### config.mk
export PLATFORM = asap7
export DESIGN_NAME = modport_router
export DESIGN_NICKNAME = d
export VERILOG_FILES = /design/src/rtl/router_pkg.sv /design/src/rtl/router_fifo.sv /design/src/rtl/modport_router.sv
export SDC_FILE = /design/constraint.sdc
export NUM_CORES = 1
export LEC_CHECK = 0
export BUFFER_PORTS_ARGS = -buffer_cell BUFx2_ASAP7_75t_R
export CAP_MARGIN = 10
export CORE_MARGIN = 2
export CORE_UTILIZATION = 45
export CORNER = BC
export CTS_BUF_LIST = BUFx4_ASAP7_75t_R BUFx8_ASAP7_75t_R
export DETAILED_ROUTE_END_ITERATION = 6
export PLACE_DENSITY = 0.65
export RECOVER_POWER = 25
export SYNTH_ARGS = -nofsm -noshare
export SYNTH_HDL_FRONTEND = slang
export SYNTH_SLANG_ARGS = --single-unit
### constraint.sdc
# times in ps, capacitances in fF
create_clock -name clk -period 328 [get_ports clk]
set_clock_uncertainty 20 [all_clocks]
set_input_delay 65.6 -clock clk [delete_from_list [all_inputs] [get_ports clk]]
set_output_delay 65.6 -clock clk [all_outputs]
set_load 5 [all_outputs]
### src/rtl/router_pkg.sv
// Shared types for the 1x3 byte packet router: header layout, FSM states,
// and the per-state busy decode used to hold the source.
package router_pkg;

  localparam logic [1:0] ADDR_INVALID = 2'b11;

  typedef struct packed {
    logic [5:0] len;
    logic [1:0] addr;
  } hdr_t;

  typedef enum logic [3:0] {
    DECODE_ADDRESS,
    WAIT_TILL_EMPTY,
    LOAD_FIRST_DATA,
    LOAD_DATA,
    FIFO_FULL_STATE,
    LOAD_AFTER_FULL,
    LOAD_PARITY,
    CHECK_PARITY_ERROR,
    DISCARD
  } state_e;

  function automatic logic busy_of(input state_e s);
    case (s)
      WAIT_TILL_EMPTY, LOAD_FIRST_DATA, FIFO_FULL_STATE,
      LOAD_AFTER_FULL, LOAD_PARITY, CHECK_PARITY_ERROR: busy_of = 1'b1;
      default:                                          busy_of = 1'b0;
    endcase
  endfunction

endpackage

### src/rtl/router_fifo.sv
// Circular FIFO with idle soft reset; rdata registered one cycle after a read edge.
// Writes are dropped when full unless a read frees the slot in the same cycle.
module router_fifo #(
  parameter int DEPTH   = 16,
  parameter int WIDTH   = 8,
  parameter int TIMEOUT = 30
) (
  input  logic             clk,
  input  logic             reset,
  input  logic             we,
  input  logic [WIDTH-1:0] wdata,
  input  logic             re,
  output logic [WIDTH-1:0] rdata,
  output logic             full,
  output logic             empty
);

  localparam int AW = $clog2(DEPTH);
  localparam int PW = AW + 1;
  localparam int CW = $clog2(TIMEOUT + 1);

  logic [WIDTH-1:0] mem_q [DEPTH];
  logic [PW-1:0]    wr_ptr_q, wr_ptr_d, rd_ptr_q, rd_ptr_d;
  logic [WIDTH-1:0] rdata_q;
  logic [CW-1:0]    tmr_q, tmr_d;
  logic             do_rd, do_wr, flush;

  assign empty = (wr_ptr_q == rd_ptr_q);
  assign full  = (wr_ptr_q[AW] != rd_ptr_q[AW]) && (wr_ptr_q[AW-1:0] == rd_ptr_q[AW-1:0]);
  assign do_rd = re & ~empty;
  assign do_wr = we & (~full | do_rd);
  // Flush also swallows a write landing on the same edge.
  assign flush = ~empty & ~re & (tmr_q == CW'(TIMEOUT - 1));
  assign rdata = rdata_q;

  always_comb begin
    wr_ptr_d = wr_ptr_q + PW'(do_wr);
    rd_ptr_d = flush ? wr_ptr_d : rd_ptr_q + PW'(do_rd);
    tmr_d    = (empty | re | flush) ? '0 : tmr_q + CW'(1);
  end

  always_ff @(posedge clk) begin
    if (do_wr) mem_q[wr_ptr_q[AW-1:0]] <= wdata;
  end

  always_ff @(posedge clk or posedge reset) begin
    if (reset) begin
      wr_ptr_q <= '0;
      rd_ptr_q <= '0;
      rdata_q  <= '0;
      tmr_q    <= '0;
    end else begin
      wr_ptr_q <= wr_ptr_d;
      rd_ptr_q <= rd_ptr_d;
      tmr_q    <= tmr_d;
      if (do_rd) rdata_q <= mem_q[rd_ptr_q[AW-1:0]];
    end
  end

endmodule

### src/rtl/modport_router.sv
// 1x3 byte router: header address steers each packet into one of three FIFOs, parity checked.
// Bytes reach the FIFO one cycle after acceptance; busy holds the source in wait/full/parity states.
module modport_router
  import router_pkg::*;
#(
  parameter int DEPTH   = 16,
  parameter int WIDTH   = 8,
  parameter int TIMEOUT = 30
) (
  input  logic             clk,
  input  logic             reset,
  input  logic             pkt_valid,
  input  logic [WIDTH-1:0] data_in,
  input  logic             read_enb_0,
  input  logic             read_enb_1,
  input  logic             read_enb_2,
  output logic [WIDTH-1:0] data_out_0,
  output logic [WIDTH-1:0] data_out_1,
  output logic [WIDTH-1:0] data_out_2,
  output logic             valid_out_0,
  output logic             valid_out_1,
  output logic             valid_out_2,
  output logic             busy,
  output logic             error
);

  state_e           state_q, state_d;
  hdr_t             hdr_q, hdr_in;
  logic [WIDTH-1:0] parity_q, hold_q, pbyte_q, wr_dat;
  logic             busy_q, error_q, wr_en, sel_full, sel_empty;
  logic [3:0]       full_v, empty_v;
  logic [2:0]       re_v;
  logic [WIDTH-1:0] rdata_v [3];

  assign hdr_in    = hdr_t'(data_in);
  assign re_v      = {read_enb_2, read_enb_1, read_enb_0};
  // Address 3 never has a FIFO; pad the flag vectors so the decode index stays in range.
  assign full_v[3]  = 1'b0;
  assign empty_v[3] = 1'b1;
  assign sel_full  = full_v[hdr_q.addr];
  assign sel_empty = empty_v[hdr_q.addr];

  for (genvar i = 0; i < 3; i++) begin : g_port
    router_fifo #(.DEPTH(DEPTH), .WIDTH(WIDTH), .TIMEOUT(TIMEOUT)) u_fifo (
      .clk   (clk),
      .reset (reset),
      .we    (wr_en & (hdr_q.addr == 2'(i))),
      .wdata (wr_dat),
      .re    (re_v[i]),
      .rdata (rdata_v[i]),
      .full  (full_v[i]),
      .empty (empty_v[i])
    );
  end

  assign data_out_0  = rdata_v[0];
  assign data_out_1  = rdata_v[1];
  assign data_out_2  = rdata_v[2];
  assign valid_out_0 = ~empty_v[0];
  assign valid_out_1 = ~empty_v[1];
  assign valid_out_2 = ~empty_v[2];
  assign busy        = busy_q;
  assign error       = error_q;

  always_comb begin
    wr_en  = 1'b0;
    wr_dat = data_in;
    case (state_q)
      LOAD_FIRST_DATA: begin wr_en = 1'b1; wr_dat = hdr_q; end
      LOAD_DATA:       wr_en = pkt_valid & ~sel_full;
      LOAD_AFTER_FULL: begin wr_en = 1'b1; wr_dat = hold_q; end
      LOAD_PARITY:     begin wr_en = ~sel_full; wr_dat = pbyte_q; end
      default:         ;
    endcase
  end

  always_comb begin
    state_d = state_q;
    case (state_q)
      DECODE_ADDRESS:
        if (pkt_valid) begin
          if (hdr_in.addr == ADDR_INVALID) state_d = DISCARD;
          else if (empty_v[hdr_in.addr])   state_d = LOAD_FIRST_DATA;
          else                             state_d = WAIT_TILL_EMPTY;
        end
      WAIT_TILL_EMPTY:    if (sel_empty) state_d = LOAD_FIRST_DATA;
      LOAD_FIRST_DATA:    state_d = LOAD_DATA;
      LOAD_DATA:
        if (pkt_valid && sel_full) state_d = FIFO_FULL_STATE;
        else if (!pkt_valid)       state_d = LOAD_PARITY;
      FIFO_FULL_STATE:    if (!sel_full) state_d = LOAD_AFTER_FULL;
      LOAD_AFTER_FULL:    state_d = pkt_valid ? LOAD_DATA : LOAD_PARITY;
      // The parity byte waits here rather than being dropped if the FIFO is full.
      LOAD_PARITY:        if (!sel_full) state_d = CHECK_PARITY_ERROR;
      CHECK_PARITY_ERROR: state_d = DECODE_ADDRESS;
      DISCARD:            if (!pkt_valid) state_d = DECODE_ADDRESS;
      default:            state_d = DECODE_ADDRESS;
    endcase
  end

  always_ff @(posedge clk or posedge reset) begin
    if (reset) begin
      state_q  <= DECODE_ADDRESS;
      hdr_q    <= '0;
      parity_q <= '0;
      hold_q   <= '0;
      pbyte_q  <= '0;
      busy_q   <= 1'b0;
      error_q  <= 1'b0;
    end else begin
      state_q <= state_d;
      busy_q  <= busy_of(state_d);
      case (state_q)
        DECODE_ADDRESS:  if (pkt_valid) hdr_q <= hdr_in;
        LOAD_FIRST_DATA: parity_q <= hdr_q;
        LOAD_DATA:
          if (pkt_valid) begin
            parity_q <= parity_q ^ data_in;
            if (sel_full) hold_q <= data_in;
          end else begin
            pbyte_q <= data_in;
          end
        // The source is held while here, so a low pkt_valid means data_in is the parity byte.
        LOAD_AFTER_FULL:    if (!pkt_valid) pbyte_q <= data_in;
        CHECK_PARITY_ERROR: error_q <= (pbyte_q != parity_q);
        default:            ;
      endcase
    end
  end

endmodule

### asap7_excerpts/config.mk
# Excerpt of asap7/config.mk
# The design's config.mk overrides what is set with ?=.
export DONT_USE_CELLS          = *x1p*_ASAP7* *xp*_ASAP7*
export DONT_USE_CELLS          += SDF* ICG*
export MIN_ROUTING_LAYER       ?= M2
export MIN_CLK_ROUTING_LAYER   ?= M4
export MAX_ROUTING_LAYER       ?= M7
### asap7_excerpts/tech.lef
# Excerpt of asap7/lef/asap7_tech_1x_201209.lef
LAYER M1
  TYPE ROUTING ;
  DIRECTION VERTICAL ;
  PITCH 0.036 ;
  WIDTH 0.018 ;
END M1
LAYER M2
  TYPE ROUTING ;
  DIRECTION HORIZONTAL ;
  WIDTH 0.018 ;
  PITCH 0.045 0.036 ;
END M2
LAYER M3
  TYPE ROUTING ;
  DIRECTION VERTICAL ;
  PITCH 0.036 ;
  WIDTH 0.018 ;
END M3
LAYER M4
  TYPE ROUTING ;
  DIRECTION HORIZONTAL ;
  PITCH 0.048 ;
  WIDTH 0.024 ;
END M4
LAYER M5
  TYPE ROUTING ;
  DIRECTION VERTICAL ;
  PITCH 0.048 ;
  WIDTH 0.024 ;
END M5
LAYER M6
  TYPE ROUTING ;
  DIRECTION HORIZONTAL ;
  PITCH 0.064 ;
  WIDTH 0.032 ;
END M6
LAYER M7
  TYPE ROUTING ;
  DIRECTION VERTICAL ;
  PITCH 0.064 ;
  WIDTH 0.032 ;
  TYPE ROUTING ;
  DIRECTION VERTICAL ;
END M7
# Excerpt of asap7/lef/asap7sc7p5t_28_R_1x_220121a.lef
SITE asap7sc7p5t
  CLASS CORE ;
  SIZE 0.054 BY 0.270 ;
END asap7sc7p5t
### asap7_excerpts/setRC.tcl
# Excerpt of asap7/setRC.tcl
# kohm/um and fF/um, for estimates until the routed wires are extracted.
set_layer_rc -layer M2 -resistance 4.62311E-02 -capacitance 1.84542E-01
set_layer_rc -layer M3 -resistance 3.63251E-02 -capacitance 1.53955E-01
set_layer_rc -layer M4 -resistance 2.03083E-02 -capacitance 1.89434E-01
set_layer_rc -layer M5 -resistance 1.93005E-02 -capacitance 1.71593E-01
set_layer_rc -layer M6 -resistance 1.18619E-02 -capacitance 1.76146E-01
set_layer_rc -layer M7 -resistance 1.25311E-02 -capacitance 1.47030E-01
set_wire_rc -signal -resistance 3.23151E-02 -capacitance 1.73323E-01
set_wire_rc -clock -resistance 5.13971E-02 -capacitance 1.44549E-01
### asap7_excerpts/cells.lib
/* Excerpt of the cell library that the flow read, with its values unchanged. Cells: for some kinds
   of gate, the type with the most total area after synthesis of the first run. Some cells of the
   worst setup path after synthesis of the first run are included. Some of that path's arcs have
   their delay table, with only the index points near the path's slews and loads. Of an arc's
   conditions, only those that set its delay on the path are kept. The other tables are samples, cut
   to their first index points. All files have the units and conditions of the first. Other cells,
   attributes and tables are omitted. */
/* asap7/lib/NLDM/asap7sc7p5t_AO_RVT_FF_nldm_211120.lib.gz */
library (asap7sc7p5t_AO_RVT_FF_nldm_211120) {
  delay_model : table_lookup;
  capacitive_load_unit (1,ff);
  leakage_power_unit : "1pW";
  time_unit : "1ps";
  voltage_unit : "1V";
  nom_temperature : 0;
  nom_voltage : 0.77;
  operating_conditions (PVT_0P77V_0C) {
    process : 1;
    temperature : 0;
    voltage : 0.77;
  }
  power_lut_template (power_template_7x7_x1) {
    variable_1 : input_transition_time;
    variable_2 : total_output_net_capacitance;
  }
  cell (AO21x1_ASAP7_75t_R) {
    area : 0.08748;
    leakage_power () {
      value : 82.0151;
    }
    pin (Y) {
      direction : output;
      function : "(A1 * A2) + (B)";
      internal_power () {
        related_pin : "B";
        when : "(!A1 * !A2)";
        rise_power (power_template_7x7_x1) {
          index_1 ("5, 10, 20");
          index_2 ("0.72, 1.44");
          values ( \
            "0.124563, 0.130423", \
            "0.118582, 0.123404", \
            "0.11508, 0.119451" \
          );
        }
      }
    }
    pin (A1) {
      direction : input;
      capacitance : 0.620008;
      rise_capacitance : 0.620008;
      fall_capacitance : 0.611597;
    }
    pin (A2) {
      direction : input;
      capacitance : 0.634173;
      rise_capacitance : 0.634173;
      fall_capacitance : 0.634001;
    }
    pin (B) {
      direction : input;
      capacitance : 0.634463;
      rise_capacitance : 0.626818;
      fall_capacitance : 0.634463;
    }
  }
}
/* asap7/lib/NLDM/asap7sc7p5t_INVBUF_RVT_FF_nldm_220122.lib.gz */
library (asap7sc7p5t_INVBUF_RVT_FF_nldm_211120) {
  lu_table_template (delay_template_7x7_x1) {
    variable_1 : input_net_transition;
    variable_2 : total_output_net_capacitance;
  }
  cell (BUFx3_ASAP7_75t_R) {
    area : 0.08748;
    pin (Y) {
      direction : output;
      function : "A";
      timing () {
        related_pin : "A";
        timing_sense : positive_unate;
        timing_type : combinational;
        cell_rise (delay_template_7x7_x1) {
          index_1 ("5, 10");
          index_2 ("2.88, 5.76, 11.52");
          values ( \
            "13.2707, 16.1685, 21.4832", \
            "14.7776, 17.6644, 22.9715" \
          );
        }
      }
    }
    pin (A) {
      direction : input;
      capacitance : 0.693513;
      rise_capacitance : 0.693366;
      fall_capacitance : 0.693513;
    }
  }
  cell (BUFx6f_ASAP7_75t_R) {
    area : 0.1458;
    pin (Y) {
      direction : output;
      function : "A";
      timing () {
        related_pin : "A";
        timing_sense : positive_unate;
        timing_type : combinational;
        cell_fall (delay_template_7x7_x1) {
          index_1 ("5, 10, 20");
          index_2 ("2.88, 5.76, 11.52, 23.04");
          values ( \
            "11.6621, 13.293, 16.0337, 20.8956", \
            "13.3651, 14.9841, 17.745, 22.5971", \
            "16.4406, 18.0847, 20.795, 25.6444" \
          );
        }
      }
    }
    pin (A) {
      direction : input;
      capacitance : 1.33316;
      rise_capacitance : 1.33316;
      fall_capacitance : 1.32962;
    }
  }
  cell (INVx1_ASAP7_75t_R) {
    area : 0.04374;
    pin (Y) {
      direction : output;
      function : "!A";
      timing () {
        related_pin : "A";
        timing_sense : negative_unate;
        timing_type : combinational;
        cell_fall (delay_template_7x7_x1) {
          index_1 ("10, 20");
          index_2 ("1.44, 2.88, 5.76");
          values ( \
            "7.93671, 11.3697, 17.9746", \
            "10.1602, 14.3589, 21.2492" \
          );
        }
      }
    }
    pin (A) {
      direction : input;
      capacitance : 0.683716;
      rise_capacitance : 0.683678;
      fall_capacitance : 0.683716;
    }
  }
}
/* asap7/lib/NLDM/asap7sc7p5t_OA_RVT_FF_nldm_211120.lib.gz */
library (asap7sc7p5t_OA_RVT_FF_nldm_211120) {
  lu_table_template (delay_template_7x7_x1) {
    variable_1 : input_net_transition;
    variable_2 : total_output_net_capacitance;
  }
  cell (OA211x2_ASAP7_75t_R) {
    area : 0.11664;
    leakage_power () {
      value : 109.87;
    }
    pin (Y) {
      direction : output;
      function : "(A1 * B * C) + (A2 * B * C)";
    }
    pin (A1) {
      direction : input;
      capacitance : 0.541166;
      rise_capacitance : 0.536639;
      fall_capacitance : 0.541166;
    }
    pin (A2) {
      direction : input;
      capacitance : 0.570419;
      rise_capacitance : 0.570067;
      fall_capacitance : 0.570419;
    }
    pin (B) {
      direction : input;
      capacitance : 0.437017;
      rise_capacitance : 0.437017;
      fall_capacitance : 0.430291;
    }
    pin (C) {
      direction : input;
      capacitance : 0.447261;
      rise_capacitance : 0.447261;
      fall_capacitance : 0.439142;
    }
  }
  cell (OA21x2_ASAP7_75t_R) {
    area : 0.10206;
    pin (Y) {
      direction : output;
      function : "(A1 * B) + (A2 * B)";
      timing () {
        related_pin : "B";
        timing_sense : positive_unate;
        timing_type : combinational;
        when : "(A1 * !A2)";
        cell_rise (delay_template_7x7_x1) {
          index_1 ("10, 20");
          index_2 ("1.44, 2.88");
          values ( \
            "17.1387, 19.688", \
            "18.9316, 21.4773" \
          );
        }
      }
    }
    pin (A1) {
      direction : input;
      capacitance : 0.618357;
      rise_capacitance : 0.61012;
      fall_capacitance : 0.618357;
    }
    pin (A2) {
      direction : input;
      capacitance : 0.64849;
      rise_capacitance : 0.64849;
      fall_capacitance : 0.648421;
    }
    pin (B) {
      direction : input;
      capacitance : 0.636321;
      rise_capacitance : 0.636321;
      fall_capacitance : 0.629252;
    }
  }
}
/* asap7/lib/NLDM/asap7sc7p5t_SIMPLE_RVT_FF_nldm_211120.lib.gz */
library (asap7sc7p5t_SIMPLE_RVT_FF_nldm_250407) {
  lu_table_template (delay_template_7x7) {
    variable_1 : input_net_transition;
    variable_2 : total_output_net_capacitance;
  }
  cell (AND4x2_ASAP7_75t_R) {
    area : 0.11664;
    pin (Y) {
      direction : output;
      function : "(A * B * C * D)";
      timing () {
        related_pin : "B";
        timing_sense : positive_unate;
        timing_type : combinational;
        cell_fall (delay_template_7x7) {
          index_1 ("5, 10, 20");
          index_2 ("1.44, 2.88");
          values ( \
            "12.6639, 14.7813", \
            "14.3903, 16.5106", \
            "17.5055, 19.64" \
          );
        }
      }
    }
    pin (A) {
      direction : input;
      capacitance : 0.656848;
      rise_capacitance : 0.655768;
      fall_capacitance : 0.656848;
    }
    pin (B) {
      direction : input;
      capacitance : 0.613642;
      rise_capacitance : 0.613642;
      fall_capacitance : 0.602716;
    }
    pin (C) {
      direction : input;
      capacitance : 0.611367;
      rise_capacitance : 0.611367;
      fall_capacitance : 0.600087;
    }
    pin (D) {
      direction : input;
      capacitance : 0.629098;
      rise_capacitance : 0.629098;
      fall_capacitance : 0.616871;
    }
  }
  cell (NAND2x1_ASAP7_75t_R) {
    area : 0.08748;
    cell_leakage_power : 73.0228;
    leakage_power () {
      value : 73.0228;
    }
    pin (Y) {
      direction : output;
      function : "(!A) + (!B)";
      timing () {
        related_pin : "B";
        timing_sense : negative_unate;
        timing_type : combinational;
        cell_rise (delay_template_7x7) {
          index_1 ("5, 10, 20");
          index_2 ("0.72, 1.44");
          values ( \
            "6.22961, 8.31209", \
            "7.80387, 9.91639", \
            "10.0462, 12.84" \
          );
        }
      }
    }
    pin (A) {
      direction : input;
      capacitance : 1.07898;
      rise_capacitance : 1.07898;
      fall_capacitance : 1.04531;
    }
    pin (B) {
      direction : input;
      capacitance : 1.08055;
      rise_capacitance : 1.07894;
      fall_capacitance : 1.08055;
    }
  }
  cell (OR4x1_ASAP7_75t_R) {
    area : 0.10206;
    pin (Y) {
      direction : output;
      function : "(A) + (B) + (C) + (D)";
      timing () {
        related_pin : "C";
        timing_sense : positive_unate;
        timing_type : combinational;
        cell_fall (delay_template_7x7) {
          index_1 ("10, 20, 40");
          index_2 ("0.72, 1.44, 2.88");
          values ( \
            "25.9044, 28.7735, 33.4832", \
            "27.6714, 30.5369, 35.2469", \
            "30.6466, 33.6204, 38.3894" \
          );
        }
      }
    }
    pin (A) {
      direction : input;
      capacitance : 0.65693;
      rise_capacitance : 0.65693;
      fall_capacitance : 0.65538;
    }
    pin (B) {
      direction : input;
      capacitance : 0.613645;
      rise_capacitance : 0.602144;
      fall_capacitance : 0.613645;
    }
    pin (C) {
      direction : input;
      capacitance : 0.612334;
      rise_capacitance : 0.599666;
      fall_capacitance : 0.612334;
    }
    pin (D) {
      direction : input;
      capacitance : 0.630443;
      rise_capacitance : 0.61667;
      fall_capacitance : 0.630443;
    }
  }
}
/* asap7/lib/NLDM/asap7sc7p5t_SEQ_RVT_FF_nldm_220123.lib */
library (asap7sc7p5t_SEQ_RVT_FF_nldm_220123) {
  power_lut_template (passive_power_template_7x1) {
    variable_1 : input_transition_time;
  }
  cell (DFFHQNx1_ASAP7_75t_R) {
    area : 0.2916;
    leakage_power () {
      value : 150.698;
    }
    pin (QN) {
      direction : output;
      function : "IQN";
    }
    pin (CLK) {
      direction : input;
      capacitance : 0.52201;
      rise_capacitance : 0.517449;
      fall_capacitance : 0.52201;
      internal_power () {
        when : "(!D * !QN)";
        fall_power (passive_power_template_7x1) {
          index_1 ("5, 10, 20");
          values ( \
            "0.729938, 0.724046, 0.718802" \
          );
        }
      }
    }
    pin (D) {
      direction : input;
      capacitance : 0.62135;
      rise_capacitance : 0.62135;
      fall_capacitance : 0.619256;
    }
    ff (IQN,IQNN) {
      clocked_on : "CLK";
      next_state : "!D";
    }
  }
}
Yosys cells after proc, flatten, opt, wreduce, memory -nomap -nowiden
Memory sizes are Yosys's and may differ from the RTL's. A register that Yosys moved wholly into a read port is not among the register bits.
Index checks and enable logic that the tools add are counted.
{"block": "classes", "n_mux": 34, "n_addsub": 9, "bitwise": 37, "reduce_logical": 14, "magnitude_cmp": 2, "n_eq_ne": 31}
{"operator": "$eq 4x3->1 const B", "n": 8}
{"operator": "$mux 4", "n": 8}
{"operator": "$pmux 4 s8", "n": 1}
{"operator": "$add 5x1->5", "n": 6}
{"operator": "$mux 5", "n": 6}
{"operator": "$pmux 8 s3", "n": 1}
{"operator": "$and 1x1->1", "n": 16}
{"operator": "$pmux 8 s2", "n": 1}
{"operator": "$add 5x1->5 const B", "n": 3}
{"operator": "$eq 5x5->1", "n": 3}
{"operator": "$eq 5x5->1 const B", "n": 3}
{"operator": "$eq 4x2->1 const B", "n": 3}
{"operator": "$eq 4x4->1", "n": 3}
{"operator": "$not 1->1", "n": 11}
{"operator": "$mux 1", "n": 10}
{"operator": "$or 1x1->1", "n": 9}
{"operator": "$eq 4x1->1 const B", "n": 2}
{"operator": "$mux 8", "n": 1}
{"operator": "$ne 8x8->1", "n": 1}
{"operator": "$xor 8x8->8", "n": 1}
{"operator": "$bmux 1 s2", "n": 3}
{"operator": "$lt 2x3->1 const B", "n": 2}
{"operator": "$reduce_and 2->1", "n": 3}
{"operator": "$reduce_or 6->1", "n": 1}
{"operator": "other kinds (14)", "n": 21}
{"block": "word_totals", "ram_bits": 384, "regBits": 83, "n_memories": 3, "output_inout_bits": 29, "wordCells": 147, "input_bits": 14}
{"memory": "g_port[0].u_fifo.mem_q", "depth": 16, "width": 8, "rd": 1, "rd_clocked_by_memory_dff": 1, "write_ports": 1, "line_no": "router_fifo.sv:22", "source": "logic [WIDTH-1:0] mem_q [DEPTH];"}
{"memory": "g_port[1].u_fifo.mem_q", "depth": 16, "width": 8, "rd": 1, "rd_clocked_by_memory_dff": 1, "write_ports": 1, "line_no": "router_fifo.sv:22"}
{"memory": "g_port[2].u_fifo.mem_q", "depth": 16, "width": 8, "rd": 1, "rd_clocked_by_memory_dff": 1, "write_ports": 1, "line_no": "router_fifo.sv:22"}

Depth between registers and ports, before layout
Gate-level depths: netlist of the first run.
{"block": "depth", "ltp_word": 11, "depth_mapped": 12}

Modules after synthesis
A second synthesis of the first run with hierarchy kept.
{"block": "hier_totals", "hier_cells": 2784, "hier_area_um2": 363.844}
{"mod": "router_fifo at g_port[1].u_fifo ...", "seq_area_each_um2": 46.044, "n_inst": 2, "cells_per_inst": 843, "area_each_um2": 109.496}
{"mod": "router_fifo at g_port[0].u_fifo", "seq_area_each_um2": 46.044, "n_inst": 1, "cells_per_inst": 844, "area_each_um2": 109.219}
{"mod": "modport_router", "seq_area_each_um2": 14.405, "n_inst": 1, "cells_per_inst": 254, "area_each_um2": 35.634}

Worst setup path after synthesis of the first run
Ideal clock, no wire load.
{"block": "synth_timing", "path_kind": "input to register", "startpoint": "input pkt_valid", "endpoint": "memory g_port[1].u_fifo.mem_q[11][7]", "cell_stages": 11, "arrival_time_ps": 278.8, "path_slack_ps": 14.1, "setup_ps": 15.1, "cell_sequence": "BUFx3 > INVx1 > OR4x1 > AND4x2 > BUFx6f > OR3x1 > OR4x1 > BUFx3 > BUFx4f > NAND2x1 > OA21x2"}
{"block": "synth_between", "elab_chain_cells": 6}
{"element": "start, declared", "line_no": "modport_router.sv:12", "source": "input logic pkt_valid,"}
{"element": "$and 1x1->1", "line_no": "modport_router.sv:70", "source": "LOAD_DATA: wr_en = pkt_valid & ~sel_full;"}
{"element": "$pmux 1 s3", "line_no": "modport_router.sv:68", "source": "case (state_q)"}
{"element": "$and 1x1->1", "line_no": "modport_router.sv:47", "source": ".we (wr_en & (hdr_q.addr == 2'(i))),"}
{"element": "$and 1x1->1", "line_no": "router_fifo.sv:31", "source": "assign do_wr = we & (~full | do_rd);"}
{"element": "$mux 1", "line_no": "router_fifo.sv:43", "source": "if (do_wr) mem_q[wr_ptr_q[AW-1:0]] <= wdata;"}
{"element": "$mux 1 (not written as such)", "line_no": "router_fifo.sv:43"}
{"element": "end, declared", "line_no": "router_fifo.sv:22"}
No other way between the ends.

Final worst setup path of the first run
{"block": "layout_timing", "startpoint": "register g_port[0].u_fifo.rd_ptr_q[0]", "endpoint": "output valid_out_0"}
{"block": "layout_between", "elab_chain_cells": 2}
{"element": "start, declared", "line_no": "router_fifo.sv:23", "source": "logic [PW-1:0] wr_ptr_q, wr_ptr_d, rd_ptr_q, rd_ptr_d;"}
{"element": "start signal, assigned", "line_no": "router_fifo.sv:54", "source": "rd_ptr_q <= rd_ptr_d;"}
{"element": "$eq 5x5->1", "line_no": "router_fifo.sv:28", "source": "assign empty = (wr_ptr_q == rd_ptr_q);"}
{"element": "$not 1->1", "line_no": "modport_router.sv:59", "source": "assign valid_out_0 = ~empty_v[0];"}
{"element": "end, declared", "line_no": "modport_router.sv:20", "source": "output logic valid_out_0,"}
No other way between the ends.

Use of the excerpt's cells after synthesis of the first run
{"cell_type": "DFFHQNx1", "n": 384, "total_area_um2": 111.974}
{"cell_type": "AO21x1", "n": 295, "total_area_um2": 25.807}
{"cell_type": "NAND2x1", "n": 293, "total_area_um2": 25.632}
{"cell_type": "OA211x2", "n": 195, "total_area_um2": 22.745}
{"cell_type": "OA21x2", "n": 153, "total_area_um2": 15.615}
{"cell_type": "INVx1", "n": 220, "total_area_um2": 9.623}
{"cell_type": "BUFx3", "n": 57, "total_area_um2": 4.986}
{"cell_type": "BUFx6f", "n": 12, "total_area_um2": 1.750}
{"cell_type": "OR4x1", "n": 15, "total_area_um2": 1.531}
{"cell_type": "AND4x2", "n": 2, "total_area_um2": 0.233}
{"cell_type": "other types (37)", "n": 1099, "total_area_um2": 140.537}
{"cell_type": "total", "n": 2725, "total_area_um2": 360.432}

Worst setup path after synthesis of the first run, arc by arc
Ideal clock, no wire load.
{"block": "synth_path_start", "path_kind": "input to register", "port_arrival_ps": 65.6}
{"cell_type": "BUFx3", "arc": "A -> Y", "edge_in_out": "rise -> rise", "input_transition_ps": 0.0, "fanout": 9, "load_cap_fF": 6.38, "cell_delay_ps": 15.2}
{"cell_type": "INVx1", "arc": "A -> Y", "edge_in_out": "rise -> fall", "input_transition_ps": 15.8, "fanout": 2, "load_cap_fF": 1.59, "cell_delay_ps": 9.6}
{"cell_type": "OR4x1", "arc": "C -> Y", "edge_in_out": "fall -> fall", "input_transition_ps": 11.7, "fanout": 3, "load_cap_fF": 2.29, "cell_delay_ps": 31.9}
{"cell_type": "AND4x2", "arc": "B -> Y", "edge_in_out": "fall -> fall", "input_transition_ps": 18.3, "fanout": 2, "load_cap_fF": 2.76, "cell_delay_ps": 18.9}
{"cell_type": "BUFx6f", "arc": "A -> Y", "edge_in_out": "fall -> fall", "input_transition_ps": 10.0, "fanout": 10, "load_cap_fF": 6.66, "cell_delay_ps": 15.4}
{"cell_type": "OR3x1", "arc": "C -> Y", "edge_in_out": "fall -> fall", "input_transition_ps": 9.1, "fanout": 6, "load_cap_fF": 4.20, "cell_delay_ps": 30.7}
{"cell_type": "OR4x1", "arc": "D -> Y", "edge_in_out": "fall -> fall", "input_transition_ps": 25.1, "fanout": 1, "load_cap_fF": 0.69, "cell_delay_ps": 28.3}
{"cell_type": "BUFx3", "arc": "A -> Y", "edge_in_out": "fall -> fall", "input_transition_ps": 9.9, "fanout": 7, "load_cap_fF": 7.57, "cell_delay_ps": 19.6}
{"cell_type": "BUFx4f", "arc": "A -> Y", "edge_in_out": "fall -> fall", "input_transition_ps": 15.7, "fanout": 10, "load_cap_fF": 7.35, "cell_delay_ps": 19.4}
{"cell_type": "NAND2x1", "arc": "B -> Y", "edge_in_out": "fall -> rise", "input_transition_ps": 12.6, "fanout": 1, "load_cap_fF": 0.64, "cell_delay_ps": 8.1}
{"cell_type": "OA21x2", "arc": "B -> Y", "edge_in_out": "rise -> rise", "input_transition_ps": 11.9, "fanout": 1, "load_cap_fF": 0.62, "cell_delay_ps": 16.0}
{"block": "synth_capture", "arrival_time_ps": 278.8, "required_ps": 292.9, "path_slack_ps": 14.1}

==> flow_metrics.tcl, run 1 <==
set metrics [dict create \
    yosys_register_bits 491 \
    synth_commonest_cells "DFFHQNx1 (384), AO21x1 (295), NAND2x1 (293)" \
    h-tree-depth 2 \
    grt_pass1_vias 22100 \
    grt_pass1_wl_um 12200 \
    rows 104 \
    yosysMostFrequentCell "DFFHQNx1" \
    place_ws_ps 12.3 \
    ys_async_sr_fraction_pct 21.8 \
    synth_top_area_share_pct 31.1 \
    critPathMaxStageDelay_ps 48 \
    fin_cells 3133 \
    arrival_ps 234 \
    syn_area_per_cell_um2 0.132 \
    leakagePower_nw 236 \
    synth.yosys.warnings 1 \
    grt_overflow 0 \
    power_per_cell_area_mw_per_mm2 33000 \
    drtIter0Drc 721 \
    detail-route-antenna-nets 0 \
    grt_util_all_layers_pct 9.00 \
    wirelength_um 8030 \
    layout-drive-gt1-share_pct 28.3 \
    die_h_um 32.3 \
    dp_hpwl_um 5340 \
    cts_tree "built" \
    die_w_um 32.3 \
    rsz0062_at_grt "false" \
    worst_setup_path_start_kind "flop" \
    firstDrtPassIters 4 \
    hold-worst-slack_ps 9.60 \
    relSlewSlack_pct 28.5 \
    start_util_pct 45.4 \
    numCtsBuffers 57 \
    cts_root_buf "BUFx8" \
    cts_sinks 491 \
    num_io_pins 43 \
    finish.utilization_pct 48.3 \
    ir_drop_v 0.0111 \
    antennaDiodeCount 0 \
    fillers 3962 \
    synthCells 2725 \
    multi_input_area_um2 179 \
    hp-class "input port to flop" \
    synth_area_leader_cell "DFFHQNx1" \
    yosys_most_used_dff "DFFHQNx1" \
    avgViaCountPerCell 7.92 \
    portBuffers 42 \
    placedCellCount 3017 \
    wl_m2_um 3140 \
    status "completed" \
    worst_pin_slew_ps 229 \
    cp_cell_sequence "BUFx4, XNOR2x2, AND5x1, INVx2, BUFx3" \
    grt_max_degree 102 \
    seq_area_um2 153 \
    fin_nets 2846 \
    drc 0 \
    dr_wl_m3_um 4050 \
    fmax_ghz 3.13 \
    synthTopCellsByArea "DFFHQNx1 (31%), DFFASRHQNx1 (11%), AO21x1 (7.2%)" \
    setup_viol 0 \
    tns_ps 0 \
    gp_congestion 0.581 \
    finalMaxSlewViolations 0 \
    cts_buffer_depth 3 \
    crit_path_max_fanout 4 \
    clk_latency_ps 71 \
    synthDistinctLibCells 47 \
    vias 24800 \
    cp_slowest_cell "DFFASRHQNx1" \
    routed-wl-m4_um 698 \
    core-area_um2 793 \
    die_area_mm2 0.00104 \
    period_share_pct 97.4 \
    cp-end-kind "output pin" \
    crit_required_ps 242 \
    clk_pin_slew_ps 13 \
    setup_ws_ps 8.67 \
    hold_viol 0 \
    synth_area_um2 360 \
    drv_cap 0 \
    crit_type "flop to output pin" \
    r2r_slack_ps 9 \
    seq_area_frac_synth_pct 42.3 \
    area_growth_pct 6.34 \
    fin_crit_ps 319 \
    wire_per_inst_um 2.56 \
]
-- power breakdown --
part | switching [mW] | internal, mW
combinational | 3.39 | 2.94
sequential | 0.605 | 3.82
clock | 0.834 | 1.05
-- layout make-up --
cell class | count | area share, %
tie cells | 107 | 1.22
multi-input cells | 1777 | 46.6
clock inverters | 16 | 0.259
well taps | 261 | 1.99
repair buffers | 175 | 4.06
inverters | 223 | 2.56
flip-flops and latches | 491 | 39.8
clock buffers | 83 | 3.50
-- state kept, by name, summed over array words and instances, names as in the netlist --
name                    count
g_port.u_fifo.mem_q       384
g_port.u_fifo.rdata        24
g_port.u_fifo.wr_ptr_q     15
g_port.u_fifo.rd_ptr_q     15
state_q                     4
busy                        1
parity_q                    8
pbyte_q                     8
hold_q                      8
g_port.u_fifo.tmr_q        15
error                       1
hdr_q                       8
-- cells in the final DEF, fill, tap and decap left out, drive strengths merged, types with 3 or more instances in the layout --
master	synthesis	routed
DFFHQN	384	384
AO21	304	304
NAND2	296	296
BUF	233	258
INV	223	239
NOR2	197	197
OA211	195	195
OA21	153	153
AND3	126	126
OR3	113	113
DFFASRHQN	107	107
TIEHI	1	107
AND2	85	85
OAI21	76	76
AOI21	69	69
XNOR2	30	30
XOR2	25	25
AND4	22	22
AND5	19	19
OR4	15	15
OR5	11	11
OR2	9	9
OA222	8	8
OAI22	6	6
AO221	4	4
AO22	3	3
-- through the flow --
stage / area [um^2] / power, mW
2_1_floorplan: 365 / 9.88
3_3_place_gp: 368 / 10.7
3_5_place_dp: 368 / 10.8
4_1_cts: 383 / 12.6
5_1_grt: 383 / 13.0
6_report: 383 / 12.6
-- metal layers --
layer | track usage [%] | share of wire, %
M6 | 0 | 0
M2 | 21.7 | 39
M3 | 18.9 | 50
M7 | 0 | 0
M5 | 1.32 | 1.7
M4 | 1.59 | 8.7
-- critical path: cells and delay by family (launching register included) --
family	cells	cell delay, ps
AND/OR/NAND/NOR	1	34
buffers and inverters	3	59
XOR/XNOR	1	21
flip-flops	1	48
-- cells by family after synthesis --
kind of cell / count (synthesis) / share of synthesized area, %
XOR/XNOR: 55 / 2.46
AO/OA/AOI/OAI: 825 / 24.0
AND/OR/NAND/NOR: 897 / 23.1
other: 1 / 0.0121
buffers and inverters: 456 / 8.13
flip-flops: 491 / 42.3
-- path summary, 6_finish.rpt --
kind	startpoint	to	depth (start not counted)
setup reg to reg	g_port[1].u_fifo.rd_ptr_q[4]	g_port[0].u_fifo.wr_ptr_q[4]	7
hold / removal	pkt_valid	busy	3
setup / recovery	g_port[0].u_fifo.rd_ptr_q[0]	valid_out_0	5
min in group asynchronous	reset	g_port[1].u_fifo.rdata[7]	5
max in group asynchronous	reset	g_port[2].u_fifo.rdata[7]	5
hold reg to reg	g_port[2].u_fifo.mem_q[8][2]	g_port[2].u_fifo.mem_q[8][2]	1
-- timing repair --
| action | 4_1_cts | 5_1_grt |
|---|---|---|
| resized for setup | 8 | 0 |
| setup buffers | 1 | 2 |
| hold endpoints to repair | 38 | 0 |
| gates cloned | 0 | 1 |
| endpoints found under the setup margin | 2 | 1 |
| hold buffers | 13 | 0 |
Power figures use the tool's default switching activity.
==> run 2: changes to the inputs <==
--- a/config.mk
+++ b/config.mk
@@ -7,7 +7,6 @@
 export LEC_CHECK = 0
 export BUFFER_PORTS_ARGS = -buffer_cell BUFx2_ASAP7_75t_R
 export CAP_MARGIN = 10
-export CORE_MARGIN = 2
 export CORE_UTILIZATION = 45
 export CORNER = BC
 export CTS_BUF_LIST = BUFx4_ASAP7_75t_R BUFx8_ASAP7_75t_R
==> run 2 against run 1 <==
Compared with the run above: setup slack lost 15 ps; clock power grew 8%; combinational power grew 0.8%; worst hold slack gained 0.54 ps; the run now ends with negative setup slack unresolved; fmax shrank 4.5%.
==> flow_metrics.tcl, run 2 (synthesized netlist as in run 1, its figures left out) <==
set metrics [dict create \
    portBuffers 42 \
    finish.utilization_pct 48.7 \
    antennaDiodeCount 0 \
    fin_crit_ps 334 \
    clk_pin_slew_ps 12 \
    firstDrtPassIters 4 \
    numCtsBuffers 57 \
    hold_path_startpoint "pkt_valid" \
    reg2regPathDepth 6 \
    rows 104 \
    layout-drive-gt1-share_pct 29.1 \
    hp-class "input port to flop" \
    grt_util_all_layers_pct 10.3 \
    critPathMaxStageDelay_ps 63 \
    die_h_um 30.3 \
    start_util_pct 45.4 \
    die_area_um2 918 \
    grt_pass1_vias 21800 \
    fin_nets 2857 \
    cp_slowest_cell "OA211x2" \
    ir_drop_v 0.0131 \
    grt_max_degree 118 \
    cp_cell_sequence "BUFx6f, OA211x2, OR3x1, OA211x2, OR3x1, OA21x2" \
    wirelength_um 8090 \
    final_common_cell "DFFHQNx1" \
    crit_type "flop to flop" \
    r2r_slack_ps -6 \
    whs_path_depth 3 \
    wire_per_inst_um 2.57 \
    grt_pass1_wl_um 12200 \
    cts_buffer_depth 3 \
    layout_common_cells "DFFHQNx1 (384), AO21x1 (295), NAND2x1 (289), INVx1 (221), NOR2x1 (197)" \
    detail-route-antenna-nets 0 \
    h-tree-depth 2 \
    arrival_ps 381 \
    leakagePower_nw 239 \
    gp_congestion 0.559 \
    cts_root_buf "BUFx8" \
    period_share_pct 102 \
    die_w_um 30.3 \
    area_growth_pct 7.22 \
    power_per_cell_area_mw_per_mm2 33300 \
    relSlewSlack_pct 13.1 \
    finalMaxSlewViolations 0 \
    setup_viol 3 \
    hold-worst-slack_ps 10.1 \
    setup_ws_ps -6.41 \
    cts_sinks 491 \
    fmax_ghz 2.99 \
    rr_endpoint "g_port[1].u_fifo.rdata[6]" \
    cts_tree "built" \
    placed_area_um2 367 \
    crit_path_max_fanout 117 \
    drtIter0Drc 591 \
    clk_latency_ps 71 \
    violations "negative setup slack" \
    hold_viol 0 \
    dp_hpwl_um 5220 \
    rsz0062_at_grt "false" \
    drc 0 \
    drv_cap 0 \
    tns_ps -8.92 \
    worst_pin_slew_ps 278 \
    fin_area_um2 386 \
    status "finished, violations left" \
    num_io_pins 43 \
    vias 24900 \
    cp-end-kind "flop" \
    whs_endpoint "busy" \
    core-area_um2 793 \
    cp_top_family "compound AO/OA/AOI/OAI gates" \
    crit_buf_inv 1 \
    timing.rr.start "g_port[1].u_fifo.rd_ptr_q[0]" \
    largest_reg_flops 384 \
    crit_required_ps 374 \
    grt_overflow 0 \
    avgViaCountPerCell 7.91 \
    worst_setup_path_start_kind "flop" \
]
==> run 2: where the power goes <==
| part | total (mW) | leakage, nW | switching [mW] | internal (mW) |
|---|---|---|---|---|
| clock network | 2.04 | 13.7 | 0.836 | 1.21 |
| logic | 6.38 | 159 | 3.42 | 2.97 |
| registers | 4.43 | 66.4 | 0.608 | 3.83 |
| total | 12.9 | 239 | 4.86 | 8.00 |
==> run 2: worst min-delay path, stage by stage <==
cell	delay (ps)
BUFx2	14
AOI221x1	16
AO21x1	17
==> run 2: what timing repair did <==
action | in CTS | in global routing
endpoints found under the hold margin | 43 | 0
setup buffers | 3 | 10
pin swaps | 1 | 4
hold buffers | 12 | 0
resized for setup | 10 | 8
endpoints found under the setup margin | 2 | 92
gates cloned | 2 | 1
==> run 2: metal layers <==
layer	share of wire (%)	wire length, um	vias to the layer above	GRT usage, %
M1	-	-	9368	-
M7	0	0	-	0
M6	0	0	0	0
M2	40	3220	14100	25.7
M3	49	3990	1361	20.9
M4	8.8	713	155	1.62
M5	2.1	167	0	1.79
==> run 2: worst max path at each step <==
stage                                 startpoint                       endpoint  slack [ps]  cells past startpoint
floorplan                              pkt_valid  g_port[1].u_fifo.mem_q[11][7]          14                     11
global placement                       pkt_valid   g_port[2].u_fifo.mem_q[5][7]           4                      8
detailed placement                     pkt_valid   g_port[2].u_fifo.mem_q[5][7]           3                      8
CTS                 g_port[0].u_fifo.rd_ptr_q[0]   g_port[0].u_fifo.mem_q[2][1]          -3                      8
global route        g_port[0].u_fifo.rd_ptr_q[0]   g_port[0].u_fifo.mem_q[3][1]         0.5                      9
finish              g_port[1].u_fifo.rd_ptr_q[0]      g_port[1].u_fifo.rdata[6]          -6                      6
==> run 2: cell type report <==
class                   instances  area [um^2]
multi-input cells            1777          179
repair buffers                186         16.5
inverters                     223         9.81
clock buffers                  97         15.5
clock inverters                11        0.685
well taps                     261         7.61
tie cells                     107         4.68
flip-flops and latches        491          153
fillers                      3945          407
==> run 2: per-stage QoR <==
stage               power (mW)  instances  setup slack (ps)
global placement          10.7       3017              3.73
floorplan                 9.88       2831              14.1
detailed placement        10.7       3017              2.74
finish                    12.9       3153             -6.41
global route              13.2       3153             0.477
CTS                       12.8       3142             -2.81
==> run 3: changes to the inputs <==
==> constraint.sdc (replaced) <==
# times in ps, capacitances in fF
create_clock -name clk -period 328 [get_ports clk]
set_clock_uncertainty 20 [all_clocks]
set_input_delay 32.8 -clock clk [delete_from_list [all_inputs] [get_ports clk]]
set_output_delay 32.8 -clock clk [all_outputs]
set_load 5 [all_outputs]
==> run 3 against run 2 <==
Compared with the run above: the run still ends with negative setup slack unresolved; flip-flop and latch count unchanged; sequential share of layout area about the same; sequential power about the same; final cell count increased by 0.79%; count of clock-buffer cells in the layout decreased by 9; critical path depth increased by 2; register-to-register slack got worse by 22 ps; fmax decreased by 6.1%; critical endpoint is now g_port[0].u_fifo.rdata[0].
==> flow_metrics.tcl, run 3 (synthesized netlist as in run 1, its figures left out) <==
set metrics [dict create \
    relSlewSlack_pct 7.75 \
    tns_ps -369 \
    leakagePower_nw 238 \
    cp_cell_sequence "BUFx6f, BUFx3, AND2x2, AO21x1, OAI21x1, OA211x2, OR3x1, OA21x2" \
    grt_pass1_vias 22200 \
    num_io_pins 43 \
    start_util_pct 45.4 \
    sequentialPowerShare_pct 34.8 \
    area_growth_pct 7.27 \
    largest_reg_flops 384 \
    antennaDiodeCount 0 \
    die_w_um 30.3 \
    cts_buffer_depth 3 \
    cp_slowest_cell "BUFx3" \
    hold_viol 0 \
    die_h_um 30.3 \
    die_area_um2 918 \
    fin_crit_ps 356 \
    detail-route-antenna-nets 0 \
    grt_pass1_wl_um 12300 \
    finalMaxSlewViolations 0 \
    worst_pin_slew_ps 295 \
    critPathMaxStageDelay_ps 60 \
    power_per_cell_area_mw_per_mm2 33000 \
    fmax_ghz 2.81 \
    final_common_cell "DFFHQNx1" \
    layout-drive-gt1-share_pct 29.4 \
    clk_pin_slew_ps 11 \
    period_share_pct 109 \
    hp-class "input port to flop" \
    grt_overflow 0 \
    gp_congestion 0.580 \
    p_switching_mw 4.85 \
    intPower_mw 7.90 \
    core-area_um2 793 \
    total_power_mw 12.7 \
    postCtsSetupBuffers 0 \
    vias 25000 \
    portBuffers 42 \
    worst_setup_path_start_kind "flop" \
    wire_per_inst_um 2.55 \
    cts_tree "built" \
    rows 104 \
    finish.utilization_pct 48.8 \
    arrival_ps 390 \
    ir_drop_v 0.0112 \
    fin_cells 3178 \
    rsz0062_at_grt "false" \
    drv_cap 0 \
    h-tree-depth 2 \
    firstDrtPassIters 6 \
    cp-end-kind "flop" \
    fin_nets 2882 \
    power_frac_clock_pct 15.2 \
    crit_path_max_fanout 85 \
    status "finished, violations left" \
    place_ws_ps 7.32 \
    cts_root_buf "BUFx8" \
    grt_max_degree 118 \
    drtIter0Drc 579 \
    r2r_slack_ps -28 \
    dp_hpwl_um 5300 \
    avgViaCountPerCell 7.87 \
    combPwrFrac_pct 50.0 \
    clk_latency_ps 71 \
    grt_util_all_layers_pct 10.4 \
    placedCellCount 3012 \
    crit_required_ps 362 \
    setup_ws_ps -28.0 \
    crit_type "flop to flop" \
    setup_viol 19 \
    power.share.switching_pct 38.0 \
    numCtsBuffers 57 \
    layout_common_cells "DFFHQNx1 (384), AO21x1 (295), NAND2x1 (293), INVx1 (222), NOR2x1 (197)" \
    violations "negative setup slack" \
    wirelength_um 8100 \
    cts_sinks 491 \
    drc 0 \
]
run 3: power by group through the flow:
stage / logic, mW / registers [mW] / clock network (mW)
final: 6.37 / 4.43 / 1.94
after CTS: 6.32 / 4.43 / 1.95
after global routing: 6.61 / 4.48 / 2.02
after detailed placement: 6.26 / 4.51 / 0
after floorplan: 5.41 / 4.48 / 0
after global placement: 6.23 / 4.50 / 0
run 3: layout make-up:
type / instances / area, um^2
clock buffer: 88 / 13.9
clock inverter: 20 / 1.27
fill: 3975 / 406
inverter: 223 / 9.80
multi-input combinational: 1777 / 179
sequential: 491 / 153
tap: 261 / 7.61
tie: 107 / 4.68
timing repair buffer: 211 / 18.2
run 3: metal layers:
metal | vias up | global-route usage (%) | routed length [um]
M1 | 9420 | - | -
M2 | 14000 | 26.1 | 3240
M3 | 1423 | 20.9 | 3930
M4 | 154 | 1.73 | 762
M5 | 0 | 1.85 | 170
M6 | 0 | 0 | 0
M7 | - | 0 | 0
run 3: final timing paths:
kind / end / start / cells past startpoint
max reg2reg: g_port[0].u_fifo.rdata[0] / g_port[0].u_fifo.rd_ptr_q[0] / 8
max: g_port[0].u_fifo.rdata[0] / g_port[0].u_fifo.rd_ptr_q[0] / 8
max in group asynchronous: g_port[2].u_fifo.rdata[1] / reset / 7
min in group asynchronous: g_port[1].u_fifo.rdata[5] / reset / 7
min: hold_q[6] / data_in[6] / 5
min reg2reg: g_port[2].u_fifo.mem_q[4][0] / g_port[2].u_fifo.mem_q[4][0] / 1
run 3: per-stage QoR:
stage / hold WS (ps) / instance area (um^2)
after floorplan: 14.3 / 365
after global placement: 15.2 / 367
after detailed placement: 15.4 / 367
after CTS: 0.422 / 386
after global routing: 3.59 / 387
final: 8.10 / 387
run 3: worst max-delay path, delay by kind of cell (launching register included):
kind	cells	cell delay, ps
AO/OA/AOI/OAI	4	68
buffers and inverters	2	84
flip-flops	1	47
AND/OR/NAND/NOR	2	39
run 3: timing repair:
item                                   CTS  global route
resized for setup                        0             1
setup endpoints to repair                0            14
hold buffers                            57             0
endpoints found under the hold margin  200             0
